`src/rtl/snake_step_ctrl.sv`:
```
// snake_step_ctrl
// ---------------
// Game-step scheduler and snake-body controller.
//
// Every FRAMES_PER_STEP frame_start pulses the controller runs one
// movement step:
//   1. CALC: latch the direction and build the head candidate.
//   2. Bounds and wall test on the candidate.
//   3. CHECK: self-collision test, one segment per cycle.
//   4. COMMIT: shift the body, apply growth and score.
//
// Ports
//   clk, rst            clock, synchronous active-high reset
//   frame_start         one-cycle strobe per video frame
//   start               level; starts/restarts a game from IDLE/LOSE/WIN
//   btn_dir[3:0]        {up,down,left,right}, one-hot, other codes ignored
//   applepos_x/y        apple cell top-left corner
//   wallpos_x/y         wall cell top-left corner
//   snakepos_x/y        packed body, segment i at [i*COORD_W +: COORD_W],
//                       segment 0 is the head
//   length, points      active segments, apples eaten this game
//   apple_eaten         high for the single COMMIT cycle of a growing step
//   lose, win           sticky game result, cleared by start
//   busy                high in CHECK and COMMIT
//   dbg_state           current FSM state encoding
//
// Interface timing: there is no valid/ready handshake. Strobes and levels
// are sampled on every rising edge, and outputs change only on rising edges.
//
// Build option: define SNAKE_WRAP_EN to make the head wrap to the opposite
// edge instead of losing when it leaves the playfield.

module snake_step_ctrl #(
    parameter int MAX_SEG         = 23,
    parameter int COORD_W         = 11,
    parameter int SEG_SIZE        = 32,
    parameter int SCREEN_WIDTH    = 1440,
    parameter int SCREEN_HEIGHT   = 900,
    parameter int FRAMES_PER_STEP = 8,
    parameter int START_LEN       = 3,
    parameter int WIN_LEN         = 23
) (
    input  logic                       clk,
    input  logic                       rst,
    input  logic                       frame_start,
    input  logic                       start,
    input  logic [3:0]                 btn_dir,
    input  logic [COORD_W-1:0]         applepos_x,
    input  logic [COORD_W-1:0]         applepos_y,
    input  logic [COORD_W-1:0]         wallpos_x,
    input  logic [COORD_W-1:0]         wallpos_y,
    output logic [MAX_SEG*COORD_W-1:0] snakepos_x,
    output logic [MAX_SEG*COORD_W-1:0] snakepos_y,
    output logic [5:0]                 length,
    output logic [5:0]                 points,
    output logic                       apple_eaten,
    output logic                       lose,
    output logic                       win,
    output logic                       busy,
    output logic [2:0]                 dbg_state
);

    typedef enum logic [2:0] {
        S_IDLE   = 3'd0,
        S_RUN    = 3'd1,
        S_CALC   = 3'd2,
        S_CHECK  = 3'd3,
        S_COMMIT = 3'd4,
        S_LOSE   = 3'd5,
        S_WIN    = 3'd6
    } state_t;

    localparam int FCW = (FRAMES_PER_STEP > 1) ? $clog2(FRAMES_PER_STEP) : 1;
    localparam int IW  = (MAX_SEG > 1) ? $clog2(MAX_SEG) : 1;

    localparam logic [FCW-1:0]   FC_LAST = FCW'(FRAMES_PER_STEP - 1);
    localparam logic [COORD_W:0] SEG_W   = (COORD_W+1)'(SEG_SIZE);
    localparam logic [COORD_W:0] X_MAX   = (COORD_W+1)'(SCREEN_WIDTH - SEG_SIZE);
    localparam logic [COORD_W:0] Y_MAX   = (COORD_W+1)'(SCREEN_HEIGHT - SEG_SIZE);
    localparam logic [3:0]       DIR_RIGHT = 4'b0001;

    state_t               state, state_nxt;
    logic [COORD_W-1:0]   seg_x [MAX_SEG];
    logic [COORD_W-1:0]   seg_y [MAX_SEG];
    logic [5:0]           len_q, pts_q, len_nxt;
    logic [3:0]           dir_q, pend_q, dir_opp, dir_sel;
    logic [FCW-1:0]       fcnt;
    logic [COORD_W-1:0]   cand_x, cand_y;
    logic                 grow_q;
    logic [IW-1:0]        idx_q;

    logic                 btn_valid, game_start;
    logic [COORD_W:0]     nx_w, ny_w;
    logic                 under_x, under_y, over_x, over_y;
    logic [COORD_W-1:0]   cx, cy;
    logic                 oob, hit_wall, grow_c;
    logic [5:0]           chk_last;
    logic                 no_chk, seg_hit;

    assign btn_valid  = (btn_dir != 4'b0) && ((btn_dir & (btn_dir - 4'd1)) == 4'b0);
    assign game_start = start && (state == S_IDLE || state == S_LOSE || state == S_WIN);

    // A reversal straight into the neck is discarded; keep moving as before.
    assign dir_opp = {dir_q[2], dir_q[3], dir_q[0], dir_q[1]};
    assign dir_sel = (pend_q == dir_opp) ? dir_q : pend_q;

    // Candidate head computed one bit wider so both underflow and overflow
    // are visible before truncation.
    always_comb begin
        nx_w    = {1'b0, seg_x[0]};
        ny_w    = {1'b0, seg_y[0]};
        under_x = 1'b0;
        under_y = 1'b0;
        if (dir_sel[0]) begin
            nx_w = {1'b0, seg_x[0]} + SEG_W;
        end else if (dir_sel[1]) begin
            under_x = ({1'b0, seg_x[0]} < SEG_W);
            nx_w    = {1'b0, seg_x[0]} - SEG_W;
        end else if (dir_sel[2]) begin
            ny_w = {1'b0, seg_y[0]} + SEG_W;
        end else if (dir_sel[3]) begin
            under_y = ({1'b0, seg_y[0]} < SEG_W);
            ny_w    = {1'b0, seg_y[0]} - SEG_W;
        end
    end

    assign over_x = !under_x && (nx_w > X_MAX);
    assign over_y = !under_y && (ny_w > Y_MAX);

`ifdef SNAKE_WRAP_EN
    assign cx  = under_x ? X_MAX[COORD_W-1:0] : (over_x ? '0 : nx_w[COORD_W-1:0]);
    assign cy  = under_y ? Y_MAX[COORD_W-1:0] : (over_y ? '0 : ny_w[COORD_W-1:0]);
    assign oob = 1'b0;
`else
    assign cx  = nx_w[COORD_W-1:0];
    assign cy  = ny_w[COORD_W-1:0];
    assign oob = under_x | under_y | over_x | over_y;
`endif

    assign hit_wall = (cx == wallpos_x) && (cy == wallpos_y);
    assign grow_c   = (cx == applepos_x) && (cy == applepos_y);

    // On a non-growing step the tail moves away, so it is not a collision.
    assign chk_last = grow_q ? (len_q - 6'd1) : (len_q - 6'd2);
    assign no_chk   = !grow_q && (len_q == 6'd1);
    assign seg_hit  = (seg_x[idx_q] == cand_x) && (seg_y[idx_q] == cand_y);
    assign len_nxt  = (grow_q && (len_q < 6'(MAX_SEG))) ? (len_q + 6'd1) : len_q;

    always_ff @(posedge clk) begin
        if (rst) state <= S_IDLE;
        else     state <= state_nxt;
    end

    always_comb begin
        state_nxt = state;
        case (state)
            S_IDLE:   if (start) state_nxt = S_RUN;
            S_RUN:    if (frame_start && (fcnt == FC_LAST)) state_nxt = S_CALC;
            S_CALC:   state_nxt = (oob || hit_wall) ? S_LOSE : S_CHECK;
            S_CHECK: begin
                if (no_chk)                         state_nxt = S_COMMIT;
                else if (seg_hit)                   state_nxt = S_LOSE;
                else if (6'(idx_q) == chk_last)     state_nxt = S_COMMIT;
            end
            S_COMMIT: state_nxt = (len_nxt == 6'(WIN_LEN)) ? S_WIN : S_RUN;
            S_LOSE:   if (start) state_nxt = S_RUN;
            S_WIN:    if (start) state_nxt = S_RUN;
            default:  state_nxt = S_IDLE;
        endcase
    end

    // Pending direction follows the buttons in every state; last valid wins.
    always_ff @(posedge clk) begin
        if (rst)            pend_q <= DIR_RIGHT;
        else if (btn_valid) pend_q <= btn_dir;
        else if (game_start) pend_q <= DIR_RIGHT;
    end

    always_ff @(posedge clk) begin
        if (rst || game_start) begin
            for (int i = 0; i < MAX_SEG; i++) begin
                seg_x[i] <= (i < START_LEN) ? COORD_W'(640 - i * SEG_SIZE) : '0;
                seg_y[i] <= (i < START_LEN) ? COORD_W'(448) : '0;
            end
            len_q  <= 6'(START_LEN);
            pts_q  <= 6'd0;
            dir_q  <= DIR_RIGHT;
            fcnt   <= '0;
            cand_x <= '0;
            cand_y <= '0;
            grow_q <= 1'b0;
            idx_q  <= '0;
        end else begin
            case (state)
                S_RUN: begin
                    if (frame_start) fcnt <= (fcnt == FC_LAST) ? '0 : fcnt + 1'b1;
                end
                S_CALC: begin
                    dir_q  <= dir_sel;
                    cand_x <= cx;
                    cand_y <= cy;
                    grow_q <= grow_c;
                    idx_q  <= '0;
                end
                S_CHECK: idx_q <= idx_q + 1'b1;
                S_COMMIT: begin
                    for (int i = MAX_SEG - 1; i > 0; i--) begin
                        seg_x[i] <= seg_x[i-1];
                        seg_y[i] <= seg_y[i-1];
                    end
                    seg_x[0] <= cand_x;
                    seg_y[0] <= cand_y;
                    len_q    <= len_nxt;
                    if (grow_q && (pts_q != 6'd63)) pts_q <= pts_q + 6'd1;
                end
                default: ;
            endcase
        end
    end

    for (genvar g = 0; g < MAX_SEG; g++) begin : g_pack
        assign snakepos_x[g*COORD_W +: COORD_W] = seg_x[g];
        assign snakepos_y[g*COORD_W +: COORD_W] = seg_y[g];
    end

    assign length      = len_q;
    assign points      = pts_q;
    assign apple_eaten = (state == S_COMMIT) && grow_q;
    assign lose        = (state == S_LOSE);
    assign win         = (state == S_WIN);
    assign busy        = (state == S_CHECK) || (state == S_COMMIT);
    assign dbg_state   = state;

endmodule

```
`config.mk`:
```
export PLATFORM = ihp-sg13g2
export DESIGN_NAME = snake_step_ctrl
export DESIGN_NICKNAME = d
export VERILOG_FILES = /design/src/rtl/snake_step_ctrl.sv
export SDC_FILE = /design/constraint.sdc
export NUM_CORES = 1
export LEC_CHECK = 0
export BUFFER_PORTS_ARGS = -buffer_cell sg13g2_buf_1
export CELL_PAD_IN_SITES_DETAIL_PLACEMENT = 0
export CELL_PAD_IN_SITES_GLOBAL_PLACEMENT = 1
export CORE_UTILIZATION = 40
export DETAILED_ROUTE_END_ITERATION = 10
export GPL_TIMING_DRIVEN = 1
export PLACE_DENSITY_LB_ADDON = 0.1
export RECOVER_POWER = 100
export SYNTH_ARGS = -nofsm -noshare
export SYNTH_HDL_FRONTEND = slang
export SYNTH_SLANG_ARGS = --single-unit
```
`constraint.sdc`:
```
create_clock -name clk -period 2.5 [get_ports clk]
set_input_delay 0.25 -clock clk [delete_from_list [all_inputs] [get_ports clk]]
set_output_delay 0.25 -clock clk [all_outputs]
set_load 0.05 [all_outputs]
```
==> metrics.md, run 1 <==
| Metric | Value |
|---|---|
| DR WL/cell | 38.0 um |
| Metal3 WL | 74.3 mm |
| Final ANT Viol Nets | 0 |
| Number of global-route vias before repair | 24,500 |
| Yosys warns | 19 |
| RSZ-0062 raised after global routing | true |
| Worst-margin pin slew | 439 ps |
| Leakage power | 4.11 uW |
| 1st-iter DRT viols | 1,591 |
| Critical Path Slowest Stage Cell | mux4_1 |
| Post-DP HPWL | 130 mm |
| Clock tree sinks | 564 |
| Fill cells | 7,155 |
| Final Max Slew Viols | 0 |
| Initial antenna violation count | 1 |
| Status | finished, violations left |
| CP peak stage delay | 260 ps |
| Arrival @ worst endpoint | 2640 ps |
| Max_cap viols | 0 |
| Hold Startpoint | btn_dir[2] |
| Worst Hold Endpoint | pend_q[2]$_SDFFE_PP0P_ |
| Finished Layout Cells | 4,118 |
| Layout Skew | 7.66 ps |
| Max VDD drop | 18,800 uV |
| Register area | 27,600 um^2 |
| H-tree depth | 4 |
| Routed vias/inst | 5.94 |
| Maximum clock path buffer count | 3 |
| Mean area per synthesized cell | 18.5 um^2 |
| Setup ws final | 76.1 ps |
| Critical Path Source Type | flop |
| Fin nets | 4,162 |
| Metal4 WL | 4.49 mm |
| Die Ht | 392 um |
| Worst Path Class, Setup | flop to flop |
| Crit share post-route | 97.0% |
| Initial Utilization | 40.6% |
| Setup Viol. Count Final | 0 |
| DRT Metal2 WL | 77.6 mm |
| # diodes | 0 |
| Crit path max-delay family | simple AND/OR/NAND/NOR gates |
| Share of layout cells above drive strength 1 | 5.00% |
| Largest net degree at the start of global routing | 17 |
| First-pass GRT wire length | 217 mm |
| Worst-path fanout max | 7 |
| Most frequent cells in the layout | buf_1, tiehi, dfrbpq_1 |
| Via count | 24,500 |
| Power per cell area | 368 nW/um^2 |
| Slew margin rel. | 82.5% |
| TritonCTS buffer count | 88 |
| Cell area after synthesis | 50,900 um^2 |
| Root Buffer | buf_16 |
| Final WL | 156 mm |
| DP Area | 59,900 um^2 |
| Final instance area | 64,500 um^2 |
| Netlist cell types | 44 |
| Setup TNS | 0 ps |
| Clock Latency Late Sink | 340 ps |
| Port bufs | 575 |
| Grt ovf | 0 |
| Critical path buffers and inverters | 6 |
| Worst slack, placed | -94.8 ps |
| Pre-antenna DRT Iters | 5 |
| Multi-input gate area | 17,500 um^2 |
| Most common cell on crit path | or4_1 |
| CP Data Required Time | 2720 ps |
| N_taps | 0 |
| Reg2reg path depth | 15 |
| Internal reg-to-reg setup slack | 80 ps |
| Crit path capture type | flop |
| Syn-to-layout area delta | 26.7% |
| I/O pin count | 577 |
| Fmax | 0.413 GHz |
| Core box area | 125,000 um^2 |
| Hold-critical path depth | 3 |
| Min cycle time layout | 2420 ps |
| Placed Cells | 4,003 |
| Most common cell after layout, fill and taps aside | buf_1 |
| Cells after Synth | 2,745 |
| #FFs+latches synth | 564 |
| CTS tree | done |
| Reg-to-reg critical path endpoint | dbg_state[2]$_SDFFE_PP0P_ |
| Placer Congestion | 0.578 |
| Final hold violation count | 0 |
| Clk slew on worst S/H paths | 30 ps |
| Hold crit path type | input pin to flop |
| Die X | 392 um |
| Cells along the critical path | buf_8 > buf_16 > buf_1 > buf_1 > buf_2 > mux4_1 > a22oi_1 > nand4_1 > xnor2_1 > or4_1 > or4_1 > buf_4 > or4_1 > a221oi_1 > a21o_1 |
| DRC Markers | 0 |
| GRT Util Overall | 12.9% |
| Top FF cell, synth | dfrbpq_1 |
| Die ar. | 153,000 um^2 |
| Failing checks | max-fanout violations |
| Max-fanout violation count | 1 |
| Std-Cell Rows | 93 |
| Sequential area share after synthesis | 54.3% |
| Util after Layout | 51.5% |
## worst min-delay path, cell delays in order
cell,delay [ps]
buf_1,60
nand2_1,40
a21oi_1,50
## layout make-up
type / instances / share of cell area (%)
Clock buffer: 97 / 6.82
Tie cell: 565 / 6.36
Clock inverter: 1 / 0.0169
Inverter: 542 / 4.59
Multi-Input combinational cell: 1374 / 27.2
Sequential cell: 564 / 42.9
Timing Repair Buffer: 975 / 12.2
## synthesized netlist by cell type, types with 10 or more instances
cell type  number  area share [%]
nor2b_1        13            0.23
dfrbpq_1      564              54
xnor2_1        56             1.6
xor2_1         31            0.88
or2_1          13            0.23
nand2_1        69            0.98
nor2_1        122             1.7
and2_1         19            0.34
buf_1         187             2.7
a21o_1         10            0.25
buf_2          21            0.37
nor4_1         17            0.36
a21oi_1        56             1.0
nand2b_1       27            0.48
buf_4          19            0.54
mux4_1         87             6.5
o21ai_1        56             1.0
inv_1         539             5.8
a22oi_1       518              11
buf_8          30             1.4
nor3_1         49            0.87
a221oi_1       44             1.3
nand3_1        23            0.41
nand4_1        20            0.43
mux2_1         96             3.4
and3_1         13            0.32
## layer usage
layer / vias up / share of wire (%) / GRT usage (%)
Metal2: 11600 / 50 / 30.0
Metal4: 10 / 2.9 / 0.197
Metal3: 597 / 47 / 22.0
Metal5: - / 0.016 / 0
Metal1: 12300 / - / -
## through the flow
stage / power, uW / hold WS, ps
6_report: 23700 / 107
5_1_grt: 24300 / 49.9
4_1_cts: 23800 / 57.5
3_5_place_dp: 15300 / 301
3_3_place_gp: 15300 / 284
2_1_floorplan: 14300 / 278
## where the power goes
part | switching, uW | internal (uW)
Combinational | 1840 | 834
Clock | 2890 | 5630
Sequential | 130 | 12400
Total | 4860 | 18800
## what timing repair did
item / 4_1_cts / 5_1_grt
setup endpoints to repair: 2 / 3
setup buffers: 0 / 17
cloned: 0 / 0
resized for setup: 5 / 39
hold endpoints to repair: 0 / 0
pin swaps: 2 / 19
hold buffers: 0 / 0
## kinds of logic (layout without fill, tap and decap cells)
kind of cell    count (synthesis)  after routing  share of synthesized area [%]
compound gates                685            685                           14.6
mux                           184            184                           9.98
simple gates                  418            418                           7.28
flops                         564            564                           54.3
other cells                     2            565                         0.0285
buf+inv                       805           1615                           11.3
xor+xnor                       87             87                           2.48
## registers in the layout, indices dropped and copies added (netlist names), named ones only
signal,flops
points,6
fcnt,3
grow_q,1
pend_q,4
length,5
cand_y,11
idx_q,5
dir_q,4
seg_x,253
dbg_state,3
seg_y,253
cand_x,11
## worst max path at each step
stage | startpoint | to | slack [ps] | depth (start not counted)
2_1_floorplan | flop | dbg_state[2]$_SDFFE_PP0P_ | 570 | 12
3_3_place_gp | flop | dbg_state[2]$_SDFFE_PP0P_ | -20 | 13
3_5_place_dp | flop | dbg_state[2]$_SDFFE_PP0P_ | -90 | 13
4_1_cts | flop | dbg_state[2]$_SDFFE_PP0P_ | 10 | 14
5_1_grt | flop | dbg_state[2]$_SDFFE_PP0P_ | -50 | 15
6_report | flop | dbg_state[2]$_SDFFE_PP0P_ | 80 | 15
Note: power is estimated with default switching activity, not from simulation.
==> run 2: changes to the inputs <==
--- a/config.mk
+++ b/config.mk
@@ -5,10 +5,11 @@
 export SDC_FILE = /design/constraint.sdc
 export NUM_CORES = 1
 export LEC_CHECK = 0
+export ABC_AREA = 1
 export BUFFER_PORTS_ARGS = -buffer_cell sg13g2_buf_1
-export CELL_PAD_IN_SITES_DETAIL_PLACEMENT = 0
-export CELL_PAD_IN_SITES_GLOBAL_PLACEMENT = 1
-export CORE_UTILIZATION = 40
+export CELL_PAD_IN_SITES_DETAIL_PLACEMENT = 1
+export CELL_PAD_IN_SITES_GLOBAL_PLACEMENT = 2
+export CORE_UTILIZATION = 36
 export DETAILED_ROUTE_END_ITERATION = 10
 export GPL_TIMING_DRIVEN = 1
 export PLACE_DENSITY_LB_ADDON = 0.1
==> metrics.md, run 2 <==
| Metric | Value |
|---|---|
| Status | finished, violations left |
| Failing checks | max-fanout violations |
| Fmax | 0.428 GHz (+3.9%) |
| Number of global-route vias before repair | 29,800 (+21%) |
| Hold WS | 106 ps (-0.563 ps) |
| Crit share post-route | 93.4% (-3.6 points) |
| Worst-margin pin slew | 451 ps (+11.6 ps) |
| Worst Hold Endpoint | pend_q[2]$_SDFFE_PP0P_ |
| Pre-antenna DRT Iters | 5 (unchanged) |
| First-pass GRT wire length | 257 mm (+18%) |
| Arrival @ worst endpoint | 2560 ps (-80 ps) |
| Yosys top cell area share | 51.2% (-3.1 points) |
| Power per cell area | 353 nW/um^2 (-3.9%) |
| Post-synth top area cell | dfrbpq_1 |
| Min cycle time layout | 2330 ps (-90.1 ps) |
| Fin nets | 5,101 (+23%) |
| TritonCTS buffer count | 88 (unchanged) |
| Reg2reg path depth | 20 (+5) |
| Setup TNS | 0 ps (unchanged) |
| DRC Markers | 0 (unchanged) |
| Layout Skew | 11.0 ps (+3.38 ps) |
| H-tree depth | 4 (unchanged) |
| Hold-critical path depth | 3 (unchanged) |
| Die X | 422 um (+7.8%) |
| Clock tree sinks | 564 (unchanged) |
| CP Data Required Time | 2730 ps (about the same) |
| Most common cell after layout, fill and taps aside | nand2_1 |
| N_taps | 0 (unchanged) |
| Std-Cell Rows | 102 (+9.7%) |
| Yosys warns | 19 (unchanged) |
| #FFs+latches synth | 564 (unchanged) |
| Die ar. | 178,000 um^2 (+16%) |
| DR WL/cell | 36.4 um (-4.2%) |
| Grt ovf | 0 (unchanged) |
| Core box area | 149,000 um^2 (+19%) |
| Largest net degree at the start of global routing | 17 (unchanged) |
| Most frequent cells in the layout | nand2_1, buf_1, o21ai_1 |
| 1st-iter DRT viols | 1,363 (-14%) |
| I/O pin count | 577 (unchanged) |
| DP Area | 62,400 um^2 (+4.3%) |
| Mean area per synthesized cell | 14.7 um^2 (-21%) |
| Biggest regs | seg_x x253, seg_y x253 |
| Final instance area | 67,000 um^2 (+4.0%) |
| Most numerous cell in the Yosys netlist | nand2_1 |
| Top post-synthesis cells by count | nand2_1, o21ai_1, dfrbpq_1 |
| Finished Layout Cells | 5,057 (+23%) |
| Hold Startpoint | btn_dir[2] |
| Cells after Synth | 3,667 (+34%) |
| Worst-path fanout max | 7 (unchanged) |
| Clock Latency Late Sink | 360 ps (+20 ps) |
| Placer Congestion | 0.555 (-3.9%) |
| Root Buffer | buf_16 |
| # diodes | 0 (unchanged) |
| Setup Viol. Count Final | 0 (unchanged) |
| Via count | 28,300 (+16%) |
| Worst Path Class, Setup | flop to flop |
| Slew margin rel. | 82.0% (-0.46 points) |
| Max-fanout violation count | 1 (unchanged) |
| Die Ht | 422 um (+7.8%) |
| Maximum clock path buffer count | 3 (unchanged) |
| Placed Cells | 4,954 (+24%) |
| Crit path capture type | flop |
| Port bufs | 575 (unchanged) |
| Routed vias/inst | 5.60 (-5.8%) |
| Initial antenna violation count | 0 (-1) |
| Post-DP HPWL | 154 mm (+18%) |
| CTS tree | done |
| Final hold violation count | 0 (unchanged) |
| Internal reg-to-reg setup slack | 170 ps (+90 ps) |
| Leakage power | 4.96 uW (+21%) |
| Critical Path Source Type | flop |
| Final WL | 184 mm (+18%) |
| Clk slew on worst S/H paths | 30 ps (about the same) |
| Fill cells | 10,800 (+51%) |
| Top FF cell, synth | dfrbpq_1 |
| Hold crit path type | input pin to flop |
| Syn-to-layout area delta | 24.2% |
| Share of layout cells above drive strength 1 | 5.91% (+0.91 points) |
| Final Max Slew Viols | 0 (unchanged) |
| Synth top area cells | dfrbpq_1, nand2_1, o21ai_1, nand3_1, inv_1 |
| Max VDD drop | 14,200 uV (-25%) |
| Initial Utilization | 36.2% (-4.5 points) |
| Total power | 23,700 uW (about the same) |
| Sequential area share after synthesis | 51.2% (-3.1 points) |
| Reg-to-reg critical path endpoint | dbg_state[2]$_SDFFE_PP0P_ |
| Max_cap viols | 0 (unchanged) |
| GRT Util Overall | 13.1% (+0.18 points) |
| Netlist cell types | 35 (-20%) |
| Cell area after synthesis | 54,000 um^2 (+6.1%) |
| Final ANT Viol Nets | 0 (unchanged) |
## run 2: cell count changes after synthesis, sizes merged, moves of 41 or more
cell	before	now
nand2	71	972
a221oi	44	3
o21ai	56	629
inv	542	434
a21oi	57	172
a22oi	518	32
nand3	23	304
mux4	87	0
mux2	97	0
## run 2: metal layers
layer	global-route usage [%]	routed length, um	up-vias
Metal5	0	11	-
Metal4	0.166	3290	3
Metal3	21.9	85500	360
Metal2	30.8	95200	13400
Metal1	-	-	14500
## run 2: repair_timing
action / 4_1_cts / 5_1_grt
endpoints found under the setup margin: 3 / 68
hold buffers: 1 / 0
endpoints found under the hold margin: 3 / 0
setup buffers: 2 / 2
gates resized for setup: 8 / 71
pin swaps: 2 / 15
## run 2: worst max-delay path by stage
| stage | end | from | depth (start not counted) | slack [ps] |
|---|---|---|---|---|
| 5_1_grt | dbg_state[0]$_SDFFE_PP0P_ | flop | 21 | -5 |
| 6_report | dbg_state[2]$_SDFFE_PP0P_ | flop | 20 | 170 |
| 3_5_place_dp | dbg_state[2]$_SDFFE_PP0P_ | flop | 18 | -140 |
| 4_1_cts | dbg_state[2]$_SDFFE_PP0P_ | flop | 22 | 6 |
| 3_3_place_gp | dbg_state[2]$_SDFFE_PP0P_ | flop | 18 | -160 |
| 2_1_floorplan | grow_q$_SDFFE_PP0P_ | dbg_state[1]$_SDFFE_PP0P_ | 18 | 770 |
## run 2: final cells by class
type                    count  area, um^2  area share [%]
flip-flops and latches    564       27600            41.2
multi-input cells        2387       20500            30.5
repair buffers           1009        8000            11.9
clock buffers              97        4400            6.56
tie cells                 565        4100            6.12
inverters                 434        2430            3.62
clock inverters             1        10.9          0.0162
## run 2: cells by family after synthesis
kind of cell / synth area share (%)
AOI/OAI and AO/OA: 14.2
xor gates and xnor gates: 1.88
buffers and inverters: 11.0
DFF: 51.2
other: 0.0269
and+or+nand+nor: 21.7
## run 2: worst max-delay path, cell delays in order, from the launching register on
cell,delay [ps]
dfrbpq_2,230
buf_2,130
buf_2,130
nand2_1,70
nand3_1,60
nand3_1,140
nand3_1,70
nand3_1,280
nand2_1,110
xnor2_1,80
buf_4,90
nor2_2,60
nand2_2,70
nor2_2,80
nand3_1,170
buf_4,130
nand2_1,50
nand2_2,90
nand2_1,50
nand2_1,60
a21oi_2,60
## run 2: power by group
group / total, uW / internal (uW) / switching [uW]
clock: 8640 / 5640 / 3000
sequential: 12500 / 12400 / 134
combinational: 2530 / 682 / 1850
## run 2: per-stage QoR
step	setup WS, ps	utilization, %
detailed placement	-136	41.9
finish	166	44.9
CTS	5.74	44.9
floorplan	767	-
global placement	-156	41.9
global route	-5.00	44.9
==> run 3: changes to the inputs <==
--- a/config.mk
+++ b/config.mk
@@ -12,6 +12,7 @@
 export CORE_UTILIZATION = 36
 export DETAILED_ROUTE_END_ITERATION = 10
 export GPL_TIMING_DRIVEN = 1
+export MAX_ROUTING_LAYER = Metal4
 export PLACE_DENSITY_LB_ADDON = 0.1
 export RECOVER_POWER = 100
 export SYNTH_ARGS = -nofsm -noshare
==> metrics.md, run 3 (synthesis gave the netlist of run 2 again) <==
| Metric | Value |
|---|---|
| Most common cell after layout, fill and taps aside | nand2_1 |
| Clock tree sinks | 564 (unchanged) |
| First-pass GRT wire length | 257 mm (+0.11%) |
| Layout Skew | 45.3 ps (+34.2 ps) |
| Failing checks | max-fanout violations |
| Fin nets | 5,102 (+0.020%) |
| GRT Util Overall | 18.0% (+4.9 points) |
| N_taps | 0 (unchanged) |
| # diodes | 0 (unchanged) |
| Placer Congestion | 0.695 (+25%) |
| Internal reg-to-reg setup slack | 140 ps (-20 ps) |
| Power per cell area | 353 nW/um^2 (about the same) |
| Initial antenna violation count | 1 (+1) |
| Core box area | 149,000 um^2 (unchanged) |
| H-tree depth | 4 (unchanged) |
| Clock Latency Late Sink | 370 ps (about the same) |
| Number of global-route vias before repair | 30,000 (+0.54%) |
| Worst-margin pin slew | 439 ps (-12.4 ps) |
| Die ar. | 178,000 um^2 (unchanged) |
| Crit path capture type | flop |
| Pre-antenna DRT Iters | 5 (unchanged) |
| Setup TNS | 0 ps (unchanged) |
| Critical Path Slowest Stage Cell | dfrbpq_2 |
| Worst Path Class, Setup | flop to flop |
| I/O pin count | 577 (unchanged) |
| DR WL/cell | 36.4 um (about the same) |
| Max VDD drop | 14,200 uV (-0.18%) |
| CP Data Required Time | 2720 ps (about the same) |
| Reg2reg path depth | 22 (+10%) |
| Worst-path fanout max | 6 (-1) |
| Status | finished, violations left |
| Share of layout cells above drive strength 1 | 5.81% (-0.10 points) |
| Grt ovf | 0 (unchanged) |
| Hold WS | 121 ps (+15.4 ps) |
| Hold crit path type | input pin to flop |
| Largest net degree at the start of global routing | 17 (unchanged) |
| Biggest regs | seg_x x253, seg_y x253 |
| 1st-iter DRT viols | 1,458 (+7.0%) |
| Final Max Slew Viols | 0 (unchanged) |
| Most common cell on crit path | nand2_1 |
| Max_cap viols | 0 (unchanged) |
| Metal3 WL | 85.3 mm (-0.19%) |
| Crit share post-route | 94.2% (+0.86 points) |
| Routed vias/inst | 5.60 (about the same) |
| Max-fanout violation count | 1 (unchanged) |
| CP peak stage delay | 230 ps (-50 ps) |
| Leakage power | 4.96 uW (about the same) |
| Clk slew on worst S/H paths | 30 ps (about the same) |
| CTS tree | done |
| Die Ht | 422 um (unchanged) |
| Crit path max-delay family | simple AND/OR/NAND/NOR gates |
| DRC Markers | 0 (unchanged) |
| Min cycle time layout | 2360 ps (+21.6 ps) |
| Metal4 WL | 3.56 mm (+8.2%) |
| Cells along the critical path | buf_2 > buf_1 > buf_1 > nand2_1 > nand3_1 > nand2_1 > a21oi_1 > nand2_1 > nand2_1 > nand2_1 > nand2_1 > xnor2_1 > nor2_1 > nand2_1 > nor2_2 > nand3_1 > buf_4 > nand2_1 > nand2_2 > nand2_1 > nand2_1 > a21oi_2 |
| Critical path buffers and inverters | 4 (unchanged) |
| Setup Viol. Count Final | 0 (unchanged) |
| Critical Path Source Type | flop |
| Maximum clock path buffer count | 3 (unchanged) |
| Final WL | 184 mm (+0.11%) |
| Most frequent cells in the layout | nand2_1, buf_1, o21ai_1 |
| Final hold violation count | 0 (unchanged) |
| Util after Layout | 45.0% (about the same) |
| DRT Metal2 WL | 95.3 mm (+0.11%) |
| Std-Cell Rows | 102 (unchanged) |
| WP depth | 22 (+10%) |
| Post-DP HPWL | 154 mm (unchanged) |
| Die X | 422 um (unchanged) |
| Reg-to-reg critical path endpoint | dbg_state[2]$_SDFFE_PP0P_ |
| Syn-to-layout area delta | 24.3% (about the same) |
| Setup ws final | 145 ps (-21.6 ps) |
| Fmax | 0.425 GHz (-0.92%) |
| Port bufs | 575 (unchanged) |
| Slew margin rel. | 82.5% (+0.49 points) |
| Total power | 23,700 uW (about the same) |
| Root Buffer | buf_16 |
| Initial Utilization | 36.2% (unchanged) |
| Worst setup path end | dbg_state[2]$_SDFFE_PP0P_ |
| TritonCTS buffer count | 88 (unchanged) |
| Final ANT Viol Nets | 0 (unchanged) |
| Arrival @ worst endpoint | 2580 ps (+20 ps) |
| RSZ-0062 raised after global routing | true |
| Worst slack, placed | -136 ps (unchanged) |
| Via count | 28,300 (-0.021%) |
==> run 3: repair_timing <==
action                                  4_1_cts  5_1_grt
hold buffers                                  1        2
endpoints found under the hold margin         3        2
resized for setup                             8       60
setup buffers                                 2        1
pin swaps                                     2       15
endpoints found under the setup margin        3      109
==> run 3: layout make-up <==
| class | count | area, um^2 |
|---|---|---|
| clock inverter | 1 | 10.9 |
| multi-input combinational | 2387 | 20500 |
| clock buffer | 97 | 4400 |
| timing repair buffer | 1010 | 8020 |
| sequential | 564 | 27600 |
| fill | 10800 | 82100 |
| tie | 565 | 4100 |
| inverter | 434 | 2430 |
==> run 3: worst reg2reg max path: cells and delay by family, from the launching register on <==
kind | cells | stage delay, ps
simple gates | 15 | 1210
flops | 1 | 230
xor+xnor | 1 | 80
buf+inv | 4 | 580
compound gates | 2 | 160
==> run 3: where the power goes <==
part           switching (uW)  internal, uW
clock network            2990          5640
registers                 134         12400
logic                    1850           688
==> run 3: through the flow <==
stage               instance area (um^2)  instances
detailed placement                 62400       4954
CTS                                66900       5055
global placement                   62400       4954
global route                       67100       5058
finish                             67100       5058
floorplan                          58100       4230
==> run 3: worst min path at each step <==
stage                                    start  cells past startpoint                    endpoint  slack, ps
floorplan               cand_y[2]$_SDFFE_PP0P_                      2      cand_y[2]$_SDFFE_PP0P_        280
global placement    seg_y[6][10]$_SDFFCE_PN0P_                      2  seg_y[6][10]$_SDFFCE_PN0P_        290
detailed placement  seg_x[12][6]$_SDFFCE_PN0P_                      2  seg_x[12][6]$_SDFFCE_PN0P_        290
CTS                                 btn_dir[2]                      3      pend_q[2]$_SDFFE_PP0P_        0.2
global route                        btn_dir[1]                      3      pend_q[1]$_SDFFE_PP0P_          2
finish                              btn_dir[1]                      3      pend_q[1]$_SDFFE_PP0P_        120
==> run 3: per-layer routing <==
metal / vias up / global-route usage [%] / part of all wire (%)
Metal4: 0 / 0.210 / 1.9
Metal3: 367 / 21.9 / 46
Metal1: 14500 / - / -
Metal2: 13400 / 30.9 / 52
Metal5: - / - / 0
